==> src/rtl/mips_pkg.sv <==
// Shared encodings for the multi-cycle MIPS core: opcodes, one-hot phase codes,
// error codes and the sequencer state type.
package mips_pkg;

  localparam logic [5:0] OP_RTYPE = 6'b000000;
  localparam logic [5:0] OP_LW    = 6'b011100;
  localparam logic [5:0] OP_SW    = 6'b011101;
  localparam logic [5:0] OP_BEQ   = 6'b100000;

  localparam logic [5:0] ST_IDLE   = 6'b000000;
  localparam logic [5:0] ST_FETCH  = 6'b000001;
  localparam logic [5:0] ST_DECODE = 6'b000010;
  localparam logic [5:0] ST_EXEC   = 6'b000100;
  localparam logic [5:0] ST_MEM    = 6'b001000;
  localparam logic [5:0] ST_WB     = 6'b010000;
  localparam logic [5:0] ST_PCUPD  = 6'b100000;
  localparam logic [5:0] ST_HALT   = 6'b000000;

  localparam logic [1:0] ERR_NONE    = 2'b00;
  localparam logic [1:0] ERR_ILLEGAL = 2'b01;
  localparam logic [1:0] ERR_TIMEOUT = 2'b10;

  typedef enum logic [2:0] {
    S_IDLE   = 3'd0,
    S_FETCH  = 3'd1,
    S_DECODE = 3'd2,
    S_EXEC   = 3'd3,
    S_MEM    = 3'd4,
    S_WB     = 3'd5,
    S_PCUPD  = 3'd6,
    S_HALT   = 3'd7
  } seq_state_e;

  function automatic logic op_is_legal(input logic [5:0] op);
    case (op)
      OP_RTYPE, OP_LW, OP_SW, OP_BEQ: op_is_legal = 1'b1;
      default:                        op_is_legal = 1'b0;
    endcase
  endfunction

  function automatic logic [5:0] state_onehot(input seq_state_e s);
    case (s)
      S_FETCH:  state_onehot = ST_FETCH;
      S_DECODE: state_onehot = ST_DECODE;
      S_EXEC:   state_onehot = ST_EXEC;
      S_MEM:    state_onehot = ST_MEM;
      S_WB:     state_onehot = ST_WB;
      S_PCUPD:  state_onehot = ST_PCUPD;
      S_HALT:   state_onehot = ST_HALT;
      default:  state_onehot = ST_IDLE;
    endcase
  endfunction

endpackage

==> src/rtl/mips_state_sequencer_mem_wait_timer.sv <==
// Wait-state timer for a memory master: counts unacknowledged request cycles and
// flags the cycle on which one more miss would reach TIMEOUT.
module mem_wait_timer #(
  parameter int unsigned TIMEOUT = 15
) (
  input  logic clk,
  input  logic rst,
  input  logic clr,
  input  logic inc,
  output logic expire
);

  localparam logic [7:0] LAST = 8'(TIMEOUT - 1);

  logic [7:0] cnt_q;
  logic [7:0] cnt_d;

  // Next count: clear outside a wait, step on each missed ack.
  always_comb begin
    cnt_d = cnt_q;
    if (clr) begin
      cnt_d = 8'd0;
    end else if (inc) begin
      cnt_d = cnt_q + 8'd1;
    end else begin
      cnt_d = cnt_q;
    end
  end

  // Count register.
  always_ff @(posedge clk) begin
    if (rst) begin
      cnt_q <= 8'd0;
    end else begin
      cnt_q <= cnt_d;
    end
  end

  // Expire only on a miss, so an ack on the final allowed cycle still wins.
  assign expire = inc && (cnt_q == LAST);

endmodule

==> src/rtl/mips_state_sequencer.sv <==
// Multi-cycle instruction sequencer: walks each instruction through
// FETCH/DECODE/EXEC/MEM/WB/PCUPD and halts on illegal opcodes or memory timeouts.
module mips_state_sequencer
  import mips_pkg::*;
#(
  parameter int unsigned TIMEOUT = 15,
  parameter int unsigned CNT_W   = 32
) (
  input  logic             clk,
  input  logic             rst,
  input  logic             start,
  input  logic [5:0]       opcode,
  input  logic             mem_ack,
  output logic [5:0]       state,
  output logic             mem_req,
  output logic             ir_write,
  output logic             pc_write,
  output logic             halted,
  output logic [1:0]       err_code,
  output logic [CNT_W-1:0] retired
);

  seq_state_e       state_q, state_d;
  logic [5:0]       op_q, op_d;
  logic [1:0]       err_q, err_d;
  logic [CNT_W-1:0] retired_q, retired_d;
  logic             wait_s;
  logic             expire_s;

  assign wait_s = (state_q == S_FETCH) || (state_q == S_MEM);

  mem_wait_timer #(.TIMEOUT(TIMEOUT)) u_timer (
    .clk    (clk),
    .rst    (rst),
    .clr    (!wait_s),
    .inc    (wait_s && !mem_ack),
    .expire (expire_s)
  );

  // Next-state, opcode latch, error and retire-count logic.
  always_comb begin
    state_d   = state_q;
    op_d      = op_q;
    err_d     = err_q;
    retired_d = retired_q;
    case (state_q)
      S_IDLE: begin
        if (start) state_d = S_FETCH;
        else       state_d = S_IDLE;
      end
      S_FETCH: begin
        if (mem_ack) begin
          state_d = S_DECODE;
        end else if (expire_s) begin
          state_d = S_HALT;
          err_d   = ERR_TIMEOUT;
        end else begin
          state_d = S_FETCH;
        end
      end
      S_DECODE: begin
        op_d = opcode;
        if (op_is_legal(opcode)) begin
          state_d = S_EXEC;
        end else begin
          state_d = S_HALT;
          err_d   = ERR_ILLEGAL;
        end
      end
      // Routing uses the latched opcode; the IR may change under us here.
      S_EXEC: begin
        case (op_q)
          OP_RTYPE:     state_d = S_WB;
          OP_LW, OP_SW: state_d = S_MEM;
          OP_BEQ:       state_d = S_PCUPD;
          default: begin
            state_d = S_HALT;
            err_d   = ERR_ILLEGAL;
          end
        endcase
      end
      S_MEM: begin
        if (mem_ack) begin
          if (op_q == OP_LW) state_d = S_WB;
          else               state_d = S_PCUPD;
        end else if (expire_s) begin
          state_d = S_HALT;
          err_d   = ERR_TIMEOUT;
        end else begin
          state_d = S_MEM;
        end
      end
      S_WB:    state_d = S_PCUPD;
      S_PCUPD: begin
        state_d   = S_FETCH;
        retired_d = retired_q + {{(CNT_W-1){1'b0}}, 1'b1};
      end
      S_HALT:  state_d = S_HALT;
      default: state_d = S_HALT;
    endcase
  end

  // Sequencer registers.
  always_ff @(posedge clk) begin
    if (rst) begin
      state_q   <= S_IDLE;
      op_q      <= 6'b000000;
      err_q     <= ERR_NONE;
      retired_q <= '0;
    end else begin
      state_q   <= state_d;
      op_q      <= op_d;
      err_q     <= err_d;
      retired_q <= retired_d;
    end
  end

  assign state    = state_onehot(state_q);
  assign mem_req  = wait_s;
  assign ir_write = (state_q == S_FETCH) && mem_ack;
  assign pc_write = (state_q == S_PCUPD);
  assign halted   = (state_q == S_HALT);
  assign err_code = err_q;
  assign retired  = retired_q;

endmodule

==> config.mk <==
export PLATFORM = ihp-sg13g2
export DESIGN_NAME = mips_state_sequencer
export DESIGN_NICKNAME = d
export VERILOG_FILES = /design/src/rtl/mips_pkg.sv /design/src/rtl/mips_state_sequencer_mem_wait_timer.sv /design/src/rtl/mips_state_sequencer.sv
export SDC_FILE = /design/constraint.sdc
export NUM_CORES = 1
export LEC_CHECK = 0
export BUFFER_PORTS_ARGS = -buffer_cell sg13g2_buf_4
export CORE_MARGIN = 22
export CORE_UTILIZATION = 40
export CTS_BUF_LIST = sg13g2_buf_8
export CTS_CLUSTER_DIAMETER = 200
export DETAILED_ROUTE_END_ITERATION = 8
export PLACE_DENSITY = 0.66
export SLEW_MARGIN = 20
export SYNTH_ARGS = -nofsm -noshare
export SYNTH_HDL_FRONTEND = slang
export SYNTH_SLANG_ARGS = --single-unit
==> constraint.sdc <==
create_clock -name clk -period 2.1 [get_ports clk]
set_input_delay 0.105 -clock clk [delete_from_list [all_inputs] [get_ports clk]]
set_output_delay 0.105 -clock clk [all_outputs]
set_load 0.005 [all_outputs]
Yosys cells after proc, flatten, opt, wreduce, memory -nomap -nowiden
Index checks and enable logic that the tools add are counted.

storage, ports and cells
  register bits after elaboration = 51
  input bits = 10
  output and inout port bits = 44
  logic and storage cells = 58

cells by class
  add/subtract/negate cells = 2
  equal/unequal tests = 18
  multiplexer cells = 17
  bitwise logic cells = 1
  reductions and logical operators = 15

operator list
  cell                     number
  $pmux W6 S6              1
  $add A32 B1 Y32 const B  1
  $eq A6 B5 Y1 const B     4
  $pmux W3 S8              1
  $eq A3 B3 Y1 const B     4
  $eq A6 B6 Y1 const B     2
  $logic_not A6 Y1         2
  $mux W2                  6
  $mux W3                  4
  $pmux W2 S3              2
  $add A8 B1 Y8 const B    1
  $eq A8 B4 Y1 const B     1
  $reduce_or A4 Y1         2
  $eq A3 B2 Y1 const B     2
  $ne A2 B2 Y1 const B     3
  $reduce_or A2 Y1         3
  $reduce_and A5 Y1        1
  $eq A3 B1 Y1 const B     1
  $logic_and A1 B1 Y1      3
  $logic_not A3 Y1         1
  $mux W1                  3
  $reduce_bool A3 Y1       1
  $ne A2 B1 Y1 const B     1
  $logic_not A1 Y1         1
  2 further kinds          2

Logic depth before layout (Yosys ltp)
Gate-level depths: netlist of run 1.

  depth in word-level cells = 7
  depth in mapped cells = 8
  depth with buffers taken out = 5

Hierarchy
A second synthesis of run 1 with hierarchy kept.

second synthesis, totals
  cells, all modules = 310
  area, all modules = 4,991.4 µm²

by module, submodules not included
  module                instances  cells each  area an instance (µm²)  seq. area each (µm²)
  mips_state_sequencer  1          269         4,269.2                 2,106.5
  mem_wait_timer        1          41          722.1                   391.9

Worst setup path after synthesis of run 1
No wires, ideal clock.

  path type = reg2reg
  from = register retired_q[18] (netlist: retired[18])
  to = register retired_q[30] (netlist: retired[30])
  library setup time = 0.122 ns
  arrival time = 1.188 ns
  required time = 1.978 ns
  setup slack = 0.790 ns
  cell stages (with the launch flop) = 7
  path buffers = 1
  clock period less this slack = 1.310 ns
  cell sequence = dfrbpq_1 -> and3_1 -> and4_1 -> buf_1 -> nand3_1 -> nor4_1 -> mux2_1

between the ends
  cells in the longest elaborated chain, start to end = 1

RTL lines
  item                    line                         RTL
  start, declared         mips_state_sequencer.sv:26   logic [CNT_W-1:0] retired_q, retired_d;
  start signal, assigned  mips_state_sequencer.sv:114  retired_q <= retired_d;
  $add A32 B1 Y32         mips_state_sequencer.sv:96   retired_d = retired_q + {{(CNT_W-1){1'b0}}, 1'b1};

No other way between the ends.
A chain may end at the register's enable or synchronous reset.

Worst setup path in the final report of run 1
  from = register state_q[1]
  to = register retired_q[25] (netlist: retired[25])

between the ends
  cells in the longest elaborated chain, start to end = 1

RTL lines
  item                    line                         RTL
  start, declared         mips_state_sequencer.sv:23   seq_state_e state_q, state_d;
  start signal, assigned  mips_state_sequencer.sv:111  state_q <= state_d;
  $eq A3 B3 Y1            mips_state_sequencer.sv:46   case (state_q)

No other way between the ends.

==> results of run 1 <==
## final timing paths
| check | depth (start not counted) | to | from |
|---|---|---|---|
| worst max-delay path | 6 | retired[25] | state_q[1] |
| worst min-delay path | 3 | op_q[5] | opcode[5] |
| worst max register to register | 6 | retired[25] | state_q[1] |
| worst min register to register | 2 | err_code[0] | err_code[0] |
## power groups by stage
stage	Sequential [mW]	Clock (mW)	Combinational [mW]
5_1_grt	1.38	0.631	0.237
3_5_place_dp	1.39	0	0.210
3_3_place_gp	1.39	0	0.207
4_1_cts	1.38	0.592	0.211
2_1_floorplan	1.38	0	0.139
6_report	1.38	0.569	0.208
## placed cells by master, fill, tap and decap left out
cell type	instances
and3_1	4
and2_1	12
and4_1	2
or4_1	2
inv_1	16
nand2b_1	3
o21ai_1	16
nor3_2	1
dfrbpq_1	51
mux2_1	7
xnor2_1	10
nand2_1	16
nand4_1	10
nor2b_1	17
a21oi_1	22
buf_8	9
nor2_1	49
nor4_2	1
nand3_1	15
buf_1	14
tiehi	51
nand3b_1	7
nor3_1	5
or3_1	1
xor2_1	16
buf_4	53
nor4_1	8
or3_2	3
## through the flow
| stage | util | std cells | instance area (µm²) | setup WS, ns | power (mW) |
|---|---|---|---|---|---|
| after floorplan | - | 356 | 5360 | 0.790 | 1.52 |
| after global placement | 0.498 | 407 | 6080 | 0.456 | 1.60 |
| after detailed placement | 0.498 | 407 | 6080 | 0.397 | 1.60 |
| after CTS | 0.518 | 421 | 6320 | 0.360 | 2.18 |
| after global routing | 0.518 | 421 | 6320 | 0.189 | 2.25 |
| final | 0.518 | 421 | 6320 | 0.370 | 2.15 |
## cell usage after synthesis
| cell | count |
|---|---|
| nor3_2 | 1 |
| or3_1 | 1 |
| a21oi_1 | 22 |
| tiehi | 1 |
| nand2b_1 | 3 |
| nor4_2 | 1 |
| buf_8 | 1 |
| and3_1 | 4 |
| nand2_1 | 16 |
| buf_4 | 2 |
| nor2b_1 | 17 |
| and4_1 | 2 |
| xor2_1 | 16 |
| or4_1 | 2 |
| dfrbpq_1 | 51 |
| inv_1 | 11 |
| nand4_1 | 10 |
| or3_2 | 3 |
| nor3_1 | 5 |
| and2_1 | 12 |
| buf_2 | 1 |
| buf_1 | 12 |
| mux2_1 | 7 |
| nand3b_1 | 7 |
| nor2_1 | 49 |
| nor4_1 | 8 |
| nand3_1 | 15 |
| o21ai_1 | 16 |
| xnor2_1 | 10 |
## state kept, by name (all words and copies together) (netlist names)
name	cells
retired	32
err_code	2
u_timer.cnt_q	8
state_q	3
op_q	6
## layout make-up
class | count | area (µm²)
clock buffers | 9 | 212
clock inverters | 5 | 27.2
fillers | 717 | 5890
inverters | 11 | 59.9
multi-input cells | 227 | 2280
flip-flops and latches | 51 | 2500
tie cells | 51 | 370
repair buffers | 67 | 871
## worst reg2reg max path: cells and delay by family, from the launching register on
kind / cells / stage delay [ns]
flops: 1 / 0.24
buf+inv: 1 / 0.21
compound gates: 1 / 0.07
simple gates: 4 / 1.08
## kinds of logic (layout without fill, tap and decap cells)
kind of cell	count (synthesis)	count (layout)	synth area share
other cells	1	51	0.00145
xor+xnor	26	26	0.0756
flops	51	51	0.500
simple gates	156	156	0.287
buf+inv	27	92	0.0418
mux	7	7	0.0254
compound gates	38	38	0.0690
## routing by layer
metal   track usage  vias to the layer above  part of all wire
Metal4            0                        0             0.012
Metal1            -                     1255                 -
Metal3       0.0862                       22              0.45
Metal5            0                        -                 0
Metal2        0.135                      980              0.54
==> impl_metrics.tcl, run 1 <==
set metrics [dict create \
    crit_required_ns 2.15 \
    final.period_utilization 0.824 \
    switching_share 0.176 \
    die_x_um 156 \
    ys_types 29 \
    clkLatencyLatePin_ns 0.17 \
    worst_pin_slew_ns 0.434 \
    clkSlewWorstSetupHoldPaths_ns 0.03 \
    tritoncts "done" \
    hold_viol_final 0 \
    worstPathCellList "nand3b_1, nor3_2, nand4_1, buf_1, or3_1, a21oi_1" \
    grt_pass1_wl_mm 14.7 \
    cts-root-buf "buf_8" \
    netSwitchingPower_mw 0.380 \
    postRouteWirelength_mm 8.97 \
    yosysTopAreaCellShare 0.500 \
    core_um2 12200 \
    power.leakage_nw 396 \
    grt_max_degree 9 \
    reg2reg_slack_ns 0.37 \
    hp-class "in -> reg" \
    drv_slew 0 \
    cp.buffers_inverters 1 \
    rows 29 \
    ys_warn_count 1 \
    synthesis.instances 306 \
    ios 54 \
    combPwrFrac 0.097 \
    p_int_mw 1.77 \
    cp_data_arrival_time_ns 1.78 \
    cts_hold_buffers 0 \
    rsz0062_at_grt "false" \
    fmax_mhz 578 \
    synth.top_cells.by_area "dfrbpq_1 50%, nor2_1 7.1%, xor2_1 4.6%, a21oi_1 4.0%, nor2b_1 3.1%" \
    numCtsBuffers 9 \
    cts_sinks 51 \
    ant_nets 0 \
    ctsResizeCount 0 \
    status "complete, no violations" \
    setup_violations 0 \
    diodes 0 \
    die_y_um 156 \
    synth_seq_cells 51 \
    drive_gt1_frac 0.159 \
    grt_usage 0.0538 \
    num-nets-final 428 \
    post_drt_via_cell_ratio 5.36 \
    fin_tns_setup_ns 0 \
    grt_pass1_vias 2372 \
    yosysTopAreaCell "dfrbpq_1" \
    portBuffers 53 \
    initial_utilization 0.409 \
    power_density_nw_per_um2 341 \
    wl_metal2_mm 4.83 \
    dp_hpwl_mm 7.06 \
    avgSynthCellArea_um2 16.3 \
    timing.hold.ws_ns 0.113 \
    dieArea_um2 24300 \
    drc 0 \
    antenna_found_initial 0 \
    end_kind "register" \
    metal4WireLength_um 109 \
    fin_crit_ns 1.73 \
    worst_path_max_delay_cell "nand4_1" \
    path_delay_family "simple AND/OR/NAND/NOR gates" \
    drv_fanout 0 \
    cts_buffer_depth 2 \
    tapCellCount 0 \
    skew_ns 0.00147 \
    wl_metal3_mm 4.03 \
    ir_drop_uv 4490 \
    relSlewSlack 0.827 \
    critical_path_class "reg -> reg" \
    place_congestion 0.514 \
    drtIter0Drc 107 \
    drtPass1Iterations 4 \
    cts_setup_buffers 0 \
    worst_setup_path_start_kind "register" \
    vias 2257 \
    h-tree-depth 3 \
    syn_to_final_growth_pct 26.5 \
    critPathMaxStageDelay_ns 0.43 \
    p_seq_frac 0.639 \
    power_frac_clock 0.264 \
    yosysSeqAreaShare 0.500 \
    cap_violations 0 \
    critPathMaxFanout 8 \
    overflow 0 \
    netlist_area_um2 5000 \
    wire_per_inst_um 21.3 \
]
No activity file was read; power rests on OpenSTA's default activity.
==> inputs of run 2 (changes only) <==
==> constraint.sdc (replaced) <==
create_clock -name clk -period 1.6 [get_ports clk]
set_input_delay 0.08 -clock clk [delete_from_list [all_inputs] [get_ports clk]]
set_output_delay 0.08 -clock clk [all_outputs]
set_load 0.005 [all_outputs]
==> impl_metrics.tcl, run 2 (synthesis gave the netlist of run 1 again) <==
set metrics [dict create \
    end_kind "register" \
    cts-root-buf "buf_8" \
    worst_pin_slew_ns 0.374 \
    fmax_mhz 684 \
    initial_utilization 0.409 \
    grt_usage 0.0522 \
    final_common_cell "buf_4" \
    critical_path_class "reg -> reg" \
    wire_per_inst_um 21.1 \
    drv_slew 0 \
    portBuffers 53 \
    switching_share 0.175 \
    ios 54 \
    drtIter0Drc 119 \
    worst_setup_path_start_kind "register" \
    dpl_cell_area_um2 6110 \
    critPathMaxFanout 8 \
    num-nets-final 433 \
    worstPathCellList "nand3b_1, nor3_2, nand4_1, buf_1, buf_1, or3_1, a21oi_1" \
    metal4WireLength_um 76 \
    fillers 699 \
    netSwitchingPower_mw 0.495 \
    worst_path_most_repeated_cell "buf_1" \
    postRouteWirelength_mm 9.00 \
    rsz0062_at_grt "false" \
    ir_drop_uv 4190 \
    place_congestion 0.510 \
    post_drt_via_cell_ratio 5.30 \
    grt_pass1_vias 2360 \
    final_cell_mix "54 x buf_4, 51 x dfrbpq_1, 51 x tiehi" \
    tritoncts "done" \
    ctsResizeCount 0 \
    drv_fanout 0 \
    numCtsBuffers 9 \
    fin_tns_setup_ns 0 \
    tapCellCount 0 \
    dp_hpwl_mm 7.14 \
    cts_buffer_depth 2 \
    die_y_um 156 \
    cap_violations 0 \
    combPwrFrac 0.097 \
    power.leakage_nw 397 \
    clkLatencyLatePin_ns 0.17 \
    drive_gt1_frac 0.162 \
    antenna_found_initial 0 \
    worst_slack_ns 0.139 \
    wl_metal3_mm 4.08 \
    power_density_nw_per_um2 444 \
    cts_hold_buffers 0 \
    vias 2257 \
    core_um2 12200 \
    final.period_utilization 0.913 \
    drc 0 \
    ant_nets 0 \
    overflow 0 \
    p_seq_frac 0.641 \
    place_inst 411 \
    syn_to_final_growth_pct 27.4 \
    dieArea_um2 24300 \
    post-place-ws_ns 0.109 \
    crit_required_ns 1.64 \
    fin_area_um2 6360 \
    diodes 0 \
    stdcell_count 426 \
    rows 29 \
    largest_reg_flops 32 \
    cp_data_arrival_time_ns 1.50 \
    fin_crit_ns 1.46 \
    setup_violations 0 \
    status "complete, no violations" \
    critPathMaxStageDelay_ns 0.24 \
    die_x_um 156 \
    relSlewSlack 0.851 \
    grt_pass1_wl_mm 14.5 \
    worst_path_max_delay_cell "dfrbpq_1" \
    cts_setup_buffers 0 \
    cts_sinks 51 \
    clkSlewWorstSetupHoldPaths_ns 0.03 \
    skew_ns 0.00266 \
    wl_metal2_mm 4.84 \
    grt_max_degree 9 \
    p_int_mw 2.33 \
    hold_viol_final 0 \
    drtPass1Iterations 4 \
    h-tree-depth 3 \
    hp-class "in -> reg" \
    power_frac_clock 0.263 \
]
## run 2: power groups by stage
stage | logic (mW) | clock network [mW] | registers [mW]
floorplan | 0.182 | 0 | 1.82
global placement | 0.271 | 0 | 1.82
detailed placement | 0.274 | 0 | 1.83
CTS | 0.275 | 0.768 | 1.81
global route | 0.310 | 0.812 | 1.81
finish | 0.273 | 0.741 | 1.81
## run 2: through the flow
| step | util | power [mW] | hold slack [ns] |
|---|---|---|---|
| 2_1_floorplan | - | 2.00 | 0.197 |
| 6_report | 0.521 | 2.82 | 0.0919 |
| 4_1_cts | 0.520 | 2.85 | 0.0831 |
| 3_3_place_gp | 0.501 | 2.09 | 0.266 |
| 5_1_grt | 0.521 | 2.93 | 0.0843 |
| 3_5_place_dp | 0.501 | 2.10 | 0.271 |
## run 2: worst paths after layout
| path | start | end | slack (ns) | depth (start not counted) |
|---|---|---|---|---|
| worst min-delay path | opcode[1] | op_q[1] | 0.09 | 3 |
| worst max-delay path | state_q[0] | retired[25] | 0.14 | 7 |
| worst min register to register | err_code[0] | err_code[0] | 0.32 | 2 |
| worst max register to register | state_q[0] | retired[25] | 0.14 | 7 |
## run 2: critical path: cells and delay by family, from the launching register on
family	cells	cell delay, ns
compound gates	1	0.08
flops	1	0.24
simple gates	4	0.69
buf+inv	2	0.32
## run 2: cell type report
type	instances	area (µm²)	share of cell area
Clock inverter	5	27.2	0.00428
Multi-Input combinational cell	227	2280	0.358
Timing Repair Buffer	72	916	0.144
Clock buffer	9	212	0.0334
Tie cell	51	370	0.0582
Sequential cell	51	2500	0.393
Inverter	11	59.9	0.00941
## run 2: routing by layer
metal / track usage / part of all wire
Metal5: 0 / 0
Metal2: 0.131 / 0.54
Metal4: 0 / 0.0084
Metal3: 0.0836 / 0.45
